===== config.mk =====
export PLATFORM = asap7
export DESIGN_NAME = pe_row_acc_flat
export DESIGN_NICKNAME = d
export VERILOG_FILES = /design/src/rtl/pe_row_acc_if.sv /design/src/rtl/pe_row_acc.sv /design/src/flat_wrapper.sv
export SDC_FILE = /design/constraint.sdc
export NUM_CORES = 1
export LEC_CHECK = 0
export ABC_AREA = 1
export ABC_CLOCK_PERIOD_IN_PS = 820
export BUFFER_PORTS_ARGS = -buffer_cell BUFx2_ASAP7_75t_R
export CORE_MARGIN = 1.5
export CORE_UTILIZATION = 46
export CORNER = BC
export DETAILED_ROUTE_END_ITERATION = 8
export PLACE_DENSITY = 0.64
export SLEW_MARGIN = 20
export SYNTH_ARGS = -nofsm -noshare
export SYNTH_HDL_FRONTEND = slang
export SYNTH_SLANG_ARGS = --single-unit

===== constraint.sdc =====
# times in ps, capacitances in fF
create_clock -name clk -period 820 [get_ports clk]
set_clock_uncertainty 20 [all_clocks]
set_input_delay 164 -clock clk [delete_from_list [all_inputs] [get_ports clk]]
set_output_delay 164 -clock clk [all_outputs]
set_load 2 [all_outputs]

===== src/rtl/pe_row_acc_if.sv =====
// Bus bundle for pe_row_acc: weight load, data beats in, forwarded beats and frame results out.
interface pe_row_acc_if #(
  parameter int unsigned CH = 8,
  parameter int unsigned DW = 7,
  parameter int unsigned WW = 2,
  parameter int unsigned OW = 8
);
  logic             clr;
  logic             w_load;
  logic [CH*WW-1:0] w_bus;
  logic             in_valid;
  logic             in_last;
  logic [CH*DW-1:0] in_data;
  logic [CH*DW-1:0] fwd_data;
  logic             fwd_valid;
  logic [OW-1:0]    result;
  logic             out_valid;

  modport master (
    output clr, w_load, w_bus, in_valid, in_last, in_data,
    input  fwd_data, fwd_valid, result, out_valid
  );

  modport slave (
    input  clr, w_load, w_bus, in_valid, in_last, in_data,
    output fwd_data, fwd_valid, result, out_valid
  );
endinterface


===== src/rtl/pe_row_acc.sv =====
// One row of CH multiply PEs feeding a pipelined adder tree and a saturating frame accumulator.
// Beats are registered once (also the forward path), multiplied, reduced over log2(CH) levels, then accumulated.
module pe_row_acc #(
  parameter int unsigned CH       = 8,
  parameter int unsigned DW       = 7,
  parameter int unsigned WW       = 2,
  parameter int unsigned OW       = 8,
  parameter int unsigned MAX_TAPS = 16
) (
  input  logic          clk,
  input  logic          rst_n,
  pe_row_acc_if.slave   bus
);
  localparam int unsigned K    = $clog2(CH);
  localparam int unsigned PW   = DW + WW;
  localparam int unsigned TW   = PW + K;
  localparam int unsigned ACCW = TW + $clog2(MAX_TAPS);
  localparam int unsigned NS   = K + 2;

  localparam logic signed [ACCW-1:0] SAT_HI = {{(ACCW-OW+1){1'b0}}, {(OW-1){1'b1}}};
  localparam logic signed [ACCW-1:0] SAT_LO = {{(ACCW-OW+1){1'b1}}, {(OW-1){1'b0}}};

  logic [CH*WW-1:0]       w_q;
  logic [CH*WW-1:0]       wsnap_q;
  logic [CH*DW-1:0]       fwd_data_q;
  logic                   fwd_valid_q;
  logic [NS-1:0]          tv_q;
  logic [NS-1:0]          tl_q;
  logic signed [PW-1:0]   prod_q [CH];
  logic signed [TW-1:0]   tree_q [1:CH-1];
  logic signed [TW-1:0]   node   [1:2*CH-1];
  logic signed [ACCW-1:0] acc_q;
  logic signed [ACCW-1:0] acc_d;
  logic signed [ACCW-1:0] sum_c;
  logic [OW-1:0]          result_q;
  logic [OW-1:0]          result_d;
  logic                   out_valid_q;
  logic                   out_valid_d;

  // Input stage; wsnap_q keeps the weights in force when the beat was accepted.
  always_ff @(posedge clk or negedge rst_n) begin
    if (!rst_n) begin
      w_q         <= '0;
      wsnap_q     <= '0;
      fwd_data_q  <= '0;
      fwd_valid_q <= 1'b0;
      tv_q        <= '0;
      tl_q        <= '0;
    end else begin
      if (bus.w_load) w_q <= bus.w_bus;
      wsnap_q     <= w_q;
      fwd_data_q  <= bus.in_data;
      fwd_valid_q <= bus.in_valid;
      if (bus.clr) begin
        tv_q <= '0;
        tl_q <= '0;
      end else begin
        tv_q <= {tv_q[NS-2:0], bus.in_valid};
        tl_q <= {tl_q[NS-2:0], bus.in_valid & bus.in_last};
      end
    end
  end

  // Product stage.
  always_ff @(posedge clk or negedge rst_n) begin
    if (!rst_n) begin
      for (int i = 0; i < int'(CH); i++) prod_q[i] <= '0;
    end else begin
      for (int i = 0; i < int'(CH); i++)
        prod_q[i] <= PW'($signed(fwd_data_q[i*DW +: DW])) * PW'($signed(wsnap_q[i*WW +: WW]));
    end
  end

  // Heap-ordered tree: node n sums children 2n and 2n+1; leaves CH..2CH-1 are the products.
  always_comb begin
    for (int n = 1; n < int'(CH); n++) node[n] = tree_q[n];
    for (int i = 0; i < int'(CH); i++) node[int'(CH)+i] = TW'(prod_q[i]);
  end

  always_ff @(posedge clk or negedge rst_n) begin
    if (!rst_n) begin
      for (int n = 1; n < int'(CH); n++) tree_q[n] <= '0;
    end else begin
      for (int n = 1; n < int'(CH); n++) tree_q[n] <= node[2*n] + node[2*n+1];
    end
  end

  assign sum_c = acc_q + ACCW'(node[1]);

  // Accumulate / close frame with saturation; clr wins over a closing beat.
  always_comb begin
    acc_d       = acc_q;
    result_d    = result_q;
    out_valid_d = 1'b0;
    if (bus.clr) begin
      acc_d = '0;
    end else if (tv_q[NS-1]) begin
      if (tl_q[NS-1]) begin
        acc_d       = '0;
        out_valid_d = 1'b1;
        if (sum_c > SAT_HI)      result_d = SAT_HI[OW-1:0];
        else if (sum_c < SAT_LO) result_d = SAT_LO[OW-1:0];
        else                     result_d = sum_c[OW-1:0];
      end else begin
        acc_d = sum_c;
      end
    end
  end

  always_ff @(posedge clk or negedge rst_n) begin
    if (!rst_n) begin
      acc_q       <= '0;
      result_q    <= '0;
      out_valid_q <= 1'b0;
    end else begin
      acc_q       <= acc_d;
      result_q    <= result_d;
      out_valid_q <= out_valid_d;
    end
  end

  assign bus.fwd_data  = fwd_data_q;
  assign bus.fwd_valid = fwd_valid_q;
  assign bus.result    = result_q;
  assign bus.out_valid = out_valid_q;
endmodule


===== src/flat_wrapper.sv =====
// flat-port wrapper written by rule: the top's interface ports become plain ports
module pe_row_acc_flat 
#(
  parameter int unsigned CH       = 8,
  parameter int unsigned DW       = 7,
  parameter int unsigned WW       = 2,
  parameter int unsigned OW       = 8,
  parameter int unsigned MAX_TAPS = 16
)
  (clk, rst_n, bus_clr, bus_w_load, bus_w_bus, bus_in_valid, bus_in_last, bus_in_data, bus_fwd_data, bus_fwd_valid, bus_result, bus_out_valid);
  pe_row_acc_if #(.CH(CH), .DW(DW), .WW(WW), .OW(OW)) bus_i ();
  input  logic clk;
  input  logic rst_n;
  input wire logic [$bits(bus_i.clr)-1:0] bus_clr;
  input wire logic [$bits(bus_i.w_load)-1:0] bus_w_load;
  input wire logic [$bits(bus_i.w_bus)-1:0] bus_w_bus;
  input wire logic [$bits(bus_i.in_valid)-1:0] bus_in_valid;
  input wire logic [$bits(bus_i.in_last)-1:0] bus_in_last;
  input wire logic [$bits(bus_i.in_data)-1:0] bus_in_data;
  output wire logic [$bits(bus_i.fwd_data)-1:0] bus_fwd_data;
  output wire logic [$bits(bus_i.fwd_valid)-1:0] bus_fwd_valid;
  output wire logic [$bits(bus_i.result)-1:0] bus_result;
  output wire logic [$bits(bus_i.out_valid)-1:0] bus_out_valid;
  assign bus_i.clr = bus_clr;
  assign bus_i.w_load = bus_w_load;
  assign bus_i.w_bus = bus_w_bus;
  assign bus_i.in_valid = bus_in_valid;
  assign bus_i.in_last = bus_in_last;
  assign bus_i.in_data = bus_in_data;
  assign bus_fwd_data = bus_i.fwd_data;
  assign bus_fwd_valid = bus_i.fwd_valid;
  assign bus_result = bus_i.result;
  assign bus_out_valid = bus_i.out_valid;
  pe_row_acc #(.CH(CH), .DW(DW), .WW(WW), .OW(OW), .MAX_TAPS(MAX_TAPS)) u_core (.clk(clk), .rst_n(rst_n), .bus(bus_i));
endmodule

## Word level (Yosys, flattened, before mapping)

Cells that the tools add are included.

- Div/mod/pow operators: 0
- Shifts and indexed selects: 0
- Muxes and demuxes: 10
- Order comparisons: 2
- Reductions and logical operators: 2
- Bitwise operators: 2
- Equal/unequal tests: 0
- Multipliers: 8
- Add/subtract/negate cells: 8

Operators with widths:

| cell | number |
|---|---|
| $mul A7 B2 Y9 | 8 |
| $mux W16 | 3 |
| $add A9 B9 Y10 | 4 |
| $add A12 B12 Y12 | 3 |
| $add A16 B12 Y16 | 1 |
| $gt A16 B8 Y1 const B | 1 |
| $lt A16 B8 Y1 const B | 1 |
| $mux W8 | 2 |
| $mux W5 | 2 |
| $mux W1 | 3 |
| $reduce_and A3 Y1 | 1 |
| $reduce_bool A2 Y1 | 1 |
| $and A1 B1 Y1 | 1 |
| $not A1 Y1 | 1 |

- Input bits: 78
- RAM bits: 0
- Memories kept: 0
- Bits in latches: 0
- Bits in read-only memories: 0
- Flip-flop bits (word level): 280

## Depth between registers and ports, before layout

Gate-level depths: netlist of run 1.

- Depth in word-level cells: 4
- Mapped depth: 15
- Depth with buffers taken out: 15

## Least setup slack after synthesis of run 1

Ideal clock, no wire load.

- Path type: in2reg
- Start: in bus_clr
- End: reg u_core.result_q[0], in the netlist u_core.bus.result[0]
- Stages on the path: 7
- Data arrival time: 296.2 ps
- Setup slack: 488.5 ps
- Data required time: 784.7 ps
- Path buffers: 2
- Library setup time: 15.3 ps
- Cells stage by stage: BUFx2 > INVx1 > AND3x1 > BUFx10 > NAND2x2 > OAI21x1 > AOI21x1

- Longest elaborated chain between the ends: 2

Ends and longest elaborated chain:

| what | RTL line | RTL |
|---|---|---|
| start: declaration | flat_wrapper.sv:14 | `input wire logic [$bits(bus_i.clr)-1:0] bus_clr;` |
| $not A1 Y1 (no line) | - |  |
| $reduce_and A3 Y1 (no line) | - |  |
| end signal: assignment | pe_row_acc.sv:117 | `result_q <= result_d;` |
| end: declaration | pe_row_acc.sv:35 | `logic [OW-1:0] result_q;` |

No other way between the ends.
A chain may end at the register's enable or synchronous reset.

## Worst setup path in the final report of run 1

- Start: reg u_core.fwd_data_q[44], in the netlist u_core.bus.fwd_data[44]
- End: out bus_fwd_data[44]

RTL lines:

| what | RTL line | RTL |
|---|---|---|
| start: declaration | pe_row_acc.sv:25 | `logic [CH*DW-1:0] fwd_data_q;` |
| start signal: assignment | pe_row_acc.sv:52 | `fwd_data_q <= bus.in_data;` |
| end: declaration | flat_wrapper.sv:20 | `output wire logic [$bits(bus_i.fwd_data)-1:0] bus_fwd_data;` |

No word-level cell between the ends.

==> flow_summary_export.csv, run 1 <==
group,metric,value,unit
worst_setup_path,worst_ep_arrival_time,161,ps
timing,period_minus_slack,345,ps
cts,clk_pin_slew_worst_paths,12,ps
layout,antenna_cells,0,
timing,timing.max_slew.rel_slack,44.4,%
cts,insertion_delay,74,ps
drt,vias,10800,
timing,finalHoldViolCount,0,
die,area_enclosed_by_the_die_boundary,576,µm²
layout,mostFrequentLayoutCell,"INVx1",
pwr,fin_total_pwr,1.80,mW
worst_setup_path,timing.critical_path.required,636,ps
synth,yosys.area.top_type,"DFFASRHQNx1",
status,run_status,"finished, final reports clean",
cts,cts.sinks,270,
flow_run,drv_cap,0,
synth,synth-seq-cells,270,
synth,synth_cell_types,37,
synth,yosysWarnings,1,
global_routing,grt_pass1_vias,10800,
pwr,worst_ir_drop_vdd,0.00229,V
synth,synth.area.top_cells,"DFFASRHQNx1 (50%), FAx1 (7.5%), XOR2x2 (6.9%)",
cts,cts.path.max_buffers,3,
die,rows,77,
placed_design,gp_congestion,0.568,
timing,slew_violations,0,
drt,detail_route.wirelength,3.00,mm
placed_design,post_dp_cell_area,228,µm²
synth,syn-cell-area,203,µm²
global_routing,grt_max_degree,114,
die,start_util,46.6,%
global_routing,first_pass_grt_wire_length,5.13,mm
die,floorplan.core_area,436,µm²
layout,numnets_final,1848,
layout,drive_gt1_share,23.5,%
drt,avgRoutedWirePerCell,1.60,µm
synth,post-synth-top-area-fraction,50.4,%
synth,synth_sequential_area_ratio,50.4,%
drt,detail_route.vias_per_cell,5.80,
die,die_y,24.0,µm
placed_design,dp.final_hpwl,2.41,mm
layout,area_delta_synth_final,16.6,%
drt,dr.pass1.iters,3,
die,io_pins,144,
global_routing,grt_overflow_total,0,
timing,post-route-period-util,42.1,%
drt,remaining_drc_errors,0,
layout,n_fill_cell,2273,
cts,htree_levels,2,
die,die_x,24.0,µm
timing,tns,0,ps
cts,number_of_instances_resized_during_post_cts_repair,0,
worst_setup_path,setup.worst_path.class,"reg2out",
worst_setup_path,worstPathMaxFanout,5,
layout,mostFrequentLayoutCells,"INVx1 (277), DFFASRHQNx1 (270), TIEHIx1 (270)",
timing,rsz_0062_raised_after_global_routing,"no",
cts,cts.hold.buffers_added,0,
placed_design,numPortBuffers,143,
worst_setup_path,crit_path_start_kind,"flip-flop",
drt,antenna_left,0,
cts,postCtsSetupBuffers,0,
global_routing,grt_usage,6.56,%
timing,setup_viol,0,
cts,numCtsBuffers,34,
synth,syn_avg_cell_area,0.160,µm²
synth,netlist_instances,1266,
drt,drt_iter0_drc,191,
pwr,powerDensity,7590,nW/µm²
cts,root_buffer,"BUFx4",
layout,layout.core_utilization,54.3,%
pwr,leakage,114,nW
cts,tritoncts_clock_tree,"done",
timing,fmax,2900,MHz
timing,tightestPinTransition,178,ps
hold_path,worst_hold_path_type,"reg2reg",
worst_setup_path,crit_path_end_kind,"output pin",
layout,post_route_design_area,237,µm²
[routing by layer]
layer | track usage (%) | wire, µm | vias to the layer above
M1 | - | - | 4243
M2 | 14.1 | 1110 | 6082
M3 | 13.2 | 1500 | 381
M4 | 2.66 | 260 | 129
M5 | 2.26 | 134 | 0
M6 | 0 | 0 | 0
M7 | 0 | 0 | -
[final timing paths]
path | start | endpoint | slack, ps | depth (start not counted)
max reg2reg | u_core.node[156] | u_core.node[178] | 494 | 15
max | u_core.bus.fwd_data[44] | bus_fwd_data[44] | 475 | 2
min | u_core.tl_q[2] | u_core.tl_q[3] | 13 | 1
min reg2reg | u_core.tl_q[2] | u_core.tl_q[3] | 13 | 1
min in group asynchronous | rst_n | u_core.tv_q[2] | 75 | 1
max in group asynchronous | rst_n | u_core.node[137] | 521 | 3
[power breakdown]
part / internal (mW) / switching, mW / leakage [nW] / total, mW
clock: 0.237 / 0.179 / 6.86 / 0.416
combinational: 0.360 / 0.354 / 76.0 / 0.714
sequential: 0.564 / 0.101 / 31.1 / 0.665
[per-stage QoR]
stage / std cells / hold WS (ps) / worst slack, ps
3_5_place_dp: 1812 / 13.2 / 418
5_1_grt: 1868 / 13.8 / 463
2_1_floorplan: 1535 / 12.6 / 489
4_1_cts: 1867 / 13.0 / 468
3_3_place_gp: 1812 / 13.0 / 421
6_report: 1868 / 12.9 / 475
[cells in the mapped netlist (all sizes together)]
library cell,number
AO22,12
NOR3,2
FA,75
INV,280
DFFASRHQN,270
OA21,24
NOR2,148
OAI21,35
OA22,4
BUF,22
XOR2,89
OR2,8
OAI22,16
NAND2,96
AOI22,14
MAJ,4
AO21,20
OR3,1
AO32,11
NAND3,5
OR4,9
AND3,28
TIEHI,1
AOI21,33
AND2,13
XNOR2,46
[critical path, stage by stage (launching register included)]
cell	delay, ps
DFFASRHQNx1	55
INVx1	14
BUFx2	17
[cells by family (layout without fill, tap and decap cells)]
family                   Yosys count  after routing  share of synthesized area (%)
AO/OA/AOI/OAI                    169            169                           9.83
XOR/XNOR                         135            135                           10.7
adder cells (fa/ha/maj)           79             79                           7.80
buffers and inverters            302            481                           7.06
flip-flops                       270            270                           50.4
other                              1            270                         0.0216
AND/OR/NAND/NOR                  310            310                           14.1
[sequential cells by signal, summed over array words and instances (netlist names)]
name / count
u_core.node: 146
u_core.bus.fwd_data: 56
u_core.acc_q: 16
u_core.w_q: 16
u_core.wsnap_q: 16
u_core.bus.result: 8
u_core.tl_q: 5
u_core.tv_q: 5
u_core.bus.fwd_valid: 1
u_core.bus.out_valid: 1
[cell type report]
class | instances | area [µm²] | area share [%]
clock inverter | 6 | 0.773 | 0.327
tie | 270 | 11.8 | 4.99
sequential | 270 | 102 | 43.3
tap | 154 | 4.49 | 1.90
timing repair buffer | 146 | 11.0 | 4.66
multi-input combinational | 693 | 86.2 | 36.4
clock buffer | 49 | 7.57 | 3.20
inverter | 280 | 12.3 | 5.21
No activity file was read; power rests on OpenSTA's default activity.
==> inputs of run 2 (changes only) <==
--- a/config.mk
+++ b/config.mk
@@ -5,14 +5,14 @@
 export SDC_FILE = /design/constraint.sdc
 export NUM_CORES = 1
 export LEC_CHECK = 0
-export ABC_AREA = 1
-export ABC_CLOCK_PERIOD_IN_PS = 820
+export ABC_AREA = 0
+export ABC_CLOCK_PERIOD_IN_PS = 297
 export BUFFER_PORTS_ARGS = -buffer_cell BUFx2_ASAP7_75t_R
 export CORE_MARGIN = 1.5
 export CORE_UTILIZATION = 46
 export CORNER = BC
 export DETAILED_ROUTE_END_ITERATION = 8
-export PLACE_DENSITY = 0.64
+export PLACE_DENSITY = 0.67
 export SLEW_MARGIN = 20
 export SYNTH_ARGS = -nofsm -noshare
 export SYNTH_HDL_FRONTEND = slang
==> constraint.sdc (replaced) <==
# times in ps, capacitances in fF
create_clock -name clk -period 297 [get_ports clk]
set_clock_uncertainty 20 [all_clocks]
set_input_delay 59.4 -clock clk [delete_from_list [all_inputs] [get_ports clk]]
set_output_delay 59.4 -clock clk [all_outputs]
set_load 2 [all_outputs]
==> run 2 against run 1 <==
  * The flow now finishes with violations (setup timing)
  * Non-clock buffer count up 417
  * Synthesized cell count down 5.5%
  * Synthesized area fell by 3.3%
  * Routed wire length grew 22%
  * Worst setup slack worse by 500 ps
  * Utilization is 7.9 points higher
  * Highest routed layer unchanged
==> flow_summary_export.csv, run 2 <==
group,metric,value,unit
die,start_util,46.4,%
pwr,powerDensity,20100,nW/µm²
pwr,fin_total_pwr,5.28,mW
timing,fmax,3100,MHz
synth,synth_cell_types,42,
drt,antenna_left,0,
worst_setup_path,timing.rr.end,"u_core.node[165]",
global_routing,grt_overflow_total,0,
global_routing,grt_pass1_vias,13000,
drt,detail_route.wirelength,3.67,mm
die,io_pins,144,
status,failed_checks,"setup timing",
drt,detailroute.wirelength.m3,2.08,mm
drt,drt-m2-wl,1.14,mm
drt,detail_route.vias_per_cell,5.90,
synth,synth-seq-cells,270,
cts,cts.path.max_buffers,3,
drt,avgRoutedWirePerCell,1.66,µm
drt,remaining_drc_errors,0,
layout,n_fill_cell,1971,
layout,antenna_cells,0,
cts,cts.sinks,270,
cts,tritoncts_clock_tree,"done",
worst_setup_path,worstPathMaxFanout,2,
worst_setup_path,worst_r2r_path_depth,13,
drt,dr.pass1.iters,3,
global_routing,grt_usage,8.12,%
placed_design,gp_congestion,0.545,
status,run_status,"finished with violations",
synth,synth_flop_cell,"DFFASRHQNx1",
placed_design,dp.final_hpwl,2.62,mm
worst_setup_path,crit_path_start_kind,"flip-flop",
layout,mostFrequentLayoutCells,"BUFx2 (430), DFFASRHQNx1 (270), TIEHIx1 (270)",
worst_setup_path,timing.critical_path.required,333,ps
timing,slew_violations,0,
synth,list_of_most_frequent_post_synthesis_cells,"DFFASRHQNx1 (270), INVx1 (261), NOR2x1 (82)",
layout,layout.core_utilization,62.2,%
pwr,leakage,139,nW
die,die_y,23.7,µm
worst_setup_path,register_to_register_path_setup_slack,-26,ps
cts,htree_levels,2,
timing,timing.max_slew.rel_slack,51.5,%
die,rows,76,
cts,clk_pin_slew_worst_paths,11,ps
synth,synth_async_sr_flop_share,100,%
layout,largest_register_ffs,146,
timing,tightestPinTransition,155,ps
layout,mostFrequentLayoutCell,"BUFx2",
synth,synth.area.top_cells,"DFFASRHQNx1 (52%), FAx1 (7.8%), INVx1 (5.8%)",
die,area_enclosed_by_the_die_boundary,560,µm²
cts,insertion_delay,73,ps
timing,setup_viol,18,
drt,drt_iter0_drc,254,
placed_design,numPortBuffers,143,
synth,yosysMostFrequentCell,"DFFASRHQNx1",
placed_design,pre_cts_slack,-22.8,ps
layout,area_delta_synth_final,34.2,%
cts,numCtsBuffers,34,
synth,synth_sequential_area_ratio,52.2,%
timing,rsz_0062_raised_after_global_routing,"yes",
synth,syn_avg_cell_area,0.164,µm²
worst_setup_path,crit_path_end_kind,"flip-flop",
layout,drive_gt1_share,45.4,%
synth,netlist_instances,1197,
drt,dr_wl_m4,301,µm
synth,yosys.area.top_type,"DFFASRHQNx1",
cts,root_buffer,"BUFx4",
synth,yosysWarnings,1,
layout,numnets_final,2191,
pwr,worst_ir_drop_vdd,0.00830,V
die,floorplan.core_area,423,µm²
flow_run,drv_cap,0,
timing,finalHoldViolCount,0,
timing,post-route-period-util,109,%
worst_setup_path,setup.worst_path.class,"reg2reg",
hold_path,worst_hold_path_type,"in2async",
die,die_x,23.7,µm
synth,post-synth-top-area-fraction,52.2,%
drt,vias,13000,
global_routing,first_pass_grt_wire_length,6.10,mm
synth,syn-cell-area,196,µm²
timing,tns,-207,ps
timing,post-route-worst-setup-slack,-25.8,ps
timing,period_minus_slack,323,ps
global_routing,grt_max_degree,75,
worst_setup_path,worstReg2RegStart,"u_core.node[132]",
worst_setup_path,worst_ep_arrival_time,359,ps
[run 2: cell count changes in the layout (fill, tap and decap cells not counted), moves of 25 or more]
cell / delta
INVx1: -35
MAJx2: +47
AND2x2: +26
BUFx2: +280
OA211x2: +40
BUFx3: +136
NOR2x1: -64
NAND2x1: -61
OR2x2: +25
XOR2x2: -53
[run 2: critical path, stage by stage (launching register included)]
cell and delay (ps):
DFFASRHQNx1 45, NOR2x1 14, FAx1 20, MAJx2 27
MAJx2 20, INVx2 6, FAx1 15, MAJx2 24
MAJx2 20, INVx2 6, FAx1 16, FAx1 25
FAx1 36, INVx1 10
[run 2: layout make-up]
cell class | count | area, µm² | share of cell area (%)
clock inverter | 2 | 0.423 | 0.161
inverter | 261 | 11.7 | 4.44
timing repair buffer | 563 | 43.2 | 16.4
multi-input combinational | 638 | 80.4 | 30.5
tie | 270 | 11.8 | 4.48
sequential | 270 | 102 | 38.9
clock buffer | 53 | 9.05 | 3.44
tap | 152 | 4.43 | 1.68
[run 2: cell families after synthesis]
group                      count (synthesis)  synth area share, %
AOI/OAI and AO/OA                        153                 9.25
xor gates and xnor gates                 110                 9.04
adders and majority gates                126                 11.2
buffers and inverters                    288                 6.86
DFF                                      270                 52.2
other                                      1               0.0223
and+or+nand+nor                          249                 11.5
[run 2: what timing repair did]
action,4_1_cts,5_1_grt
endpoints found under the hold margin,176,1
hold buffers,281,1
pin swaps,16,29
setup endpoints to repair,18,31
setup buffers,4,22
resized for setup,12,3
[run 2: how the worst max path moves through the flow]
stage,startpoint,endpoint,slack (ps),cells past startpoint
6_report,u_core.node[132],u_core.node[165],-26,13
5_1_grt,u_core.node[132],u_core.node[165],-40,13
4_1_cts,u_core.node[132],u_core.node[165],-28,13
3_5_place_dp,u_core.node[120],u_core.node[165],-23,13
3_3_place_gp,u_core.node[96],u_core.node[153],-19,14
2_1_floorplan,u_core.node[96],u_core.node[153],-24,14
[run 2: report_power, final]
| part | internal (mW) | leakage [nW] | total (mW) | switching [mW] |
|---|---|---|---|---|
| registers | 1.56 | 31.3 | 1.81 | 0.249 |
| logic | 1.24 | 99.6 | 2.18 | 0.936 |
| clock network | 0.793 | 8.11 | 1.29 | 0.495 |
| total | 3.60 | 139 | 5.28 | 1.68 |
[run 2: layer usage]
metal | up-vias | track usage, % | share of wire, %
M3 | 559 | 19.1 | 57
M2 | 7338 | 15.4 | 31
M4 | 143 | 2.49 | 8.2
M7 | - | 0 | 0
M5 | 0 | 2.38 | 4.1
M6 | 0 | 0 | 0
M1 | 4984 | - | -
[run 2: per-stage QoR]
stage	std cells	hold slack [ps]	area [µm²]
floorplan	1466	12.2	208
global placement	1848	12.9	231
detailed placement	1848	13.2	231
CTS	2188	1.26	261
global route	2209	0.704	263
finish	2209	5.79	263
==> inputs of run 3 (changes only) <==
--- a/config.mk
+++ b/config.mk
@@ -13,6 +13,7 @@
 export CORNER = BC
 export DETAILED_ROUTE_END_ITERATION = 8
 export PLACE_DENSITY = 0.67
+export REMOVE_ABC_BUFFERS = 1
 export SLEW_MARGIN = 20
 export SYNTH_ARGS = -nofsm -noshare
 export SYNTH_HDL_FRONTEND = slang
==> run 3 against run 2 <==
  * Sequential power is essentially flat
  * Hold slack better by 3.4 ps
  * Critical endpoint unchanged
  * Clock power about the same
  * Final area down 0.13%
  * Largest cell class unchanged
  * Non-clock buffer count is 8 lower
  * Cell count down 0.27%
  * Global-route usage fell by 0.23 points
  * Die area did not move
  * Total power down 0.70%
  * The flow still finishes with violations (setup timing)
  * Maximum frequency up 0.49%
  * Utilization is 0.083 points lower
==> flow_summary_export.csv, run 3 (synthesis results as in run 2) <==
group,metric,value,unit
cts,clk_pin_slew_worst_paths,11,ps
die,die_y,23.7,µm
timing,post-route-worst-setup-slack,-24.2,ps
drt,dr.pass1.iters,4,
global_routing,grt_pass1_vias,12900,
cts,root_buffer,"BUFx4",
die,io_pins,144,
worst_setup_path,worst_r2r_path_depth,13,
hold_path,worst_hold_path_type,"in2async",
global_routing,grt_overflow_total,0,
die,die_x,23.7,µm
global_routing,grt_usage,7.89,%
layout,largest_register_ffs,146,
cts,htree_levels,2,
worst_setup_path,critical_path.most_common_cell,"FAx1",
timing,fmax,3110,MHz
worst_setup_path,worstPathMaxFanout,2,
die,area_enclosed_by_the_die_boundary,560,µm²
cts,cts.path.max_buffers,3,
timing,timing.max_slew.rel_slack,59.0,%
worst_setup_path,timing.critical_path.from,"u_core.node[120]",
worst_setup_path,register_to_register_path_setup_slack,-24,ps
timing,post-route-period-util,108,%
drt,dr_wl_m4,347,µm
timing,rsz_0062_raised_after_global_routing,"yes",
pwr,leakage,138,nW
status,run_status,"finished with violations",
layout,n_fill_cell,2005,
drt,remaining_drc_errors,0,
layout,mostFrequentLayoutCells,"BUFx2 (434), DFFASRHQNx1 (270), TIEHIx1 (270)",
drt,antenna_left,0,
pwr,worst_ir_drop_vdd,0.00666,V
cts,cts.sinks,270,
drt,detail_route.wirelength,3.53,mm
layout,area_delta_synth_final,34.0,%
worst_setup_path,timing.critical_path.required,332,ps
timing,finalHoldViolCount,0,
placed_design,dp.final_hpwl,2.52,mm
die,start_util,46.4,%
layout,drive_gt1_share,45.2,%
flow_run,drv_cap,0,
drt,drt_iter0_drc,346,
timing,tns,-174,ps
drt,avgRoutedWirePerCell,1.60,µm
layout,numnets_final,2184,
die,rows,76,
global_routing,first_pass_grt_wire_length,5.94,mm
timing,setup_viol,16,
cts,tritoncts_clock_tree,"done",
layout,mostFrequentLayoutCell,"BUFx2",
layout,layout.core_utilization,62.1,%
status,failed_checks,"setup timing",
cts,numCtsBuffers,35,
timing,tightestPinTransition,131,ps
drt,drt-m2-wl,1.16,mm
timing,fin_hold_ws,9.18,ps
worst_setup_path,critical-path-slowest-cell,"DFFASRHQNx1",
worst_setup_path,crit_path_start_kind,"flip-flop",
drt,detail_route.vias_per_cell,5.89,
pwr,fin_total_pwr,5.25,mW
worst_setup_path,worst_ep_arrival_time,357,ps
worst_setup_path,setup.worst_path.class,"reg2reg",
global_routing,grt_max_degree,66,
timing,period_minus_slack,321,ps
placed_design,post_dp_cell_area,232,µm²
timing,slew_violations,0,
worst_setup_path,crit_chain,"NOR2x1 > FAx1 > MAJx2 > MAJx2 > INVx2 > FAx1 > MAJx2 > MAJx2 > INVx2 > FAx1 > FAx1 > FAx1 > INVx1",
placed_design,gp_congestion,0.560,
drt,vias,13000,
layout,antenna_cells,0,
die,floorplan.core_area,423,µm²
drt,detailroute.wirelength.m3,1.88,mm
cts,insertion_delay,72,ps
worst_setup_path,max_stage_delay,44,ps
placed_design,numPortBuffers,143,
worst_setup_path,timing.rr.end,"u_core.node[165]",
pwr,powerDensity,19900,nW/µm²
worst_setup_path,crit_path_end_kind,"flip-flop",
worst_setup_path,worstReg2RegStart,"u_core.node[120]",
layout,post_route_design_area,263,µm²
run 3: changes by cell type in the layout (fill, tap and decap cells not counted):
cell / delta
INVx1: +2
BUFx6f: +6
INVx3: -1
BUFx2: +4
BUFx3: -14
AO32x1: -1
CKINVDCx5p33: +1
NOR2x2: +1
INVx2: -2
AO32x2: +1
NOR2x1: -1
BUFx12: -1
CKINVDCx6p67: -1
run 3: critical path, delay by kind of cell, from the launching register on:
family,cells,cell delay (ps)
and+or+nand+nor,1,13
buffers and inverters,3,22
DFF,1,44
adders and majority gates,9,203
run 3: cell type report:
type                    instances  area [µm²]  share of cell area [%]
flip-flops and latches        270         102                    38.9
tie cells                     270        11.8                    4.49
repair buffers                555        42.8                    16.3
clock inverters                 1       0.321                   0.122
clock buffers                  56        9.11                    3.47
well taps                     152        4.43                    1.69
multi-input cells             638        80.5                    30.6
inverters                     261        11.7                    4.44
run 3: through the flow:
stage	cells	setup slack (ps)
global route	2203	-37.2
floorplan	1439	-24.9
detailed placement	1854	-24.1
finish	2203	-24.2
global placement	1854	-21.0
CTS	2196	-29.2
run 3: worst max path at each step:
| stage | end | slack (ps) | depth (start not counted) |
|---|---|---|---|
| 2_1_floorplan | u_core.node[165] | -25 | 13 |
| 5_1_grt | u_core.node[165] | -37 | 13 |
| 3_5_place_dp | u_core.node[165] | -24 | 13 |
| 3_3_place_gp | u_core.node[165] | -21 | 13 |
| 6_report | u_core.node[165] | -24 | 13 |
| 4_1_cts | u_core.node[165] | -29 | 13 |
run 3: report_power, final:
group / total [mW] / leakage [nW] / switching, mW / internal, mW
Clock: 1.27 / 7.99 / 0.481 / 0.785
Combinational: 2.17 / 99.2 / 0.923 / 1.25
Sequential: 1.81 / 31.3 / 0.244 / 1.56
Total: 5.25 / 138 / 1.65 / 3.60
run 3: repair_timing:
| action | CTS | global route |
|---|---|---|
| cloned | 0 | 0 |
| setup endpoints to repair | 19 | 29 |
| pin swaps | 21 | 22 |
| endpoints found under the hold margin | 116 | 0 |
| hold buffers | 282 | 0 |
| setup buffers | 3 | 7 |
| resized for setup | 14 | 8 |
run 3: layer usage:
metal  up-vias  track usage, %
M1        4970               -
M2        7242            16.1
M3         626            17.2
M4         131            3.02
M5           2            2.13
M6           0               0
M7           -               0
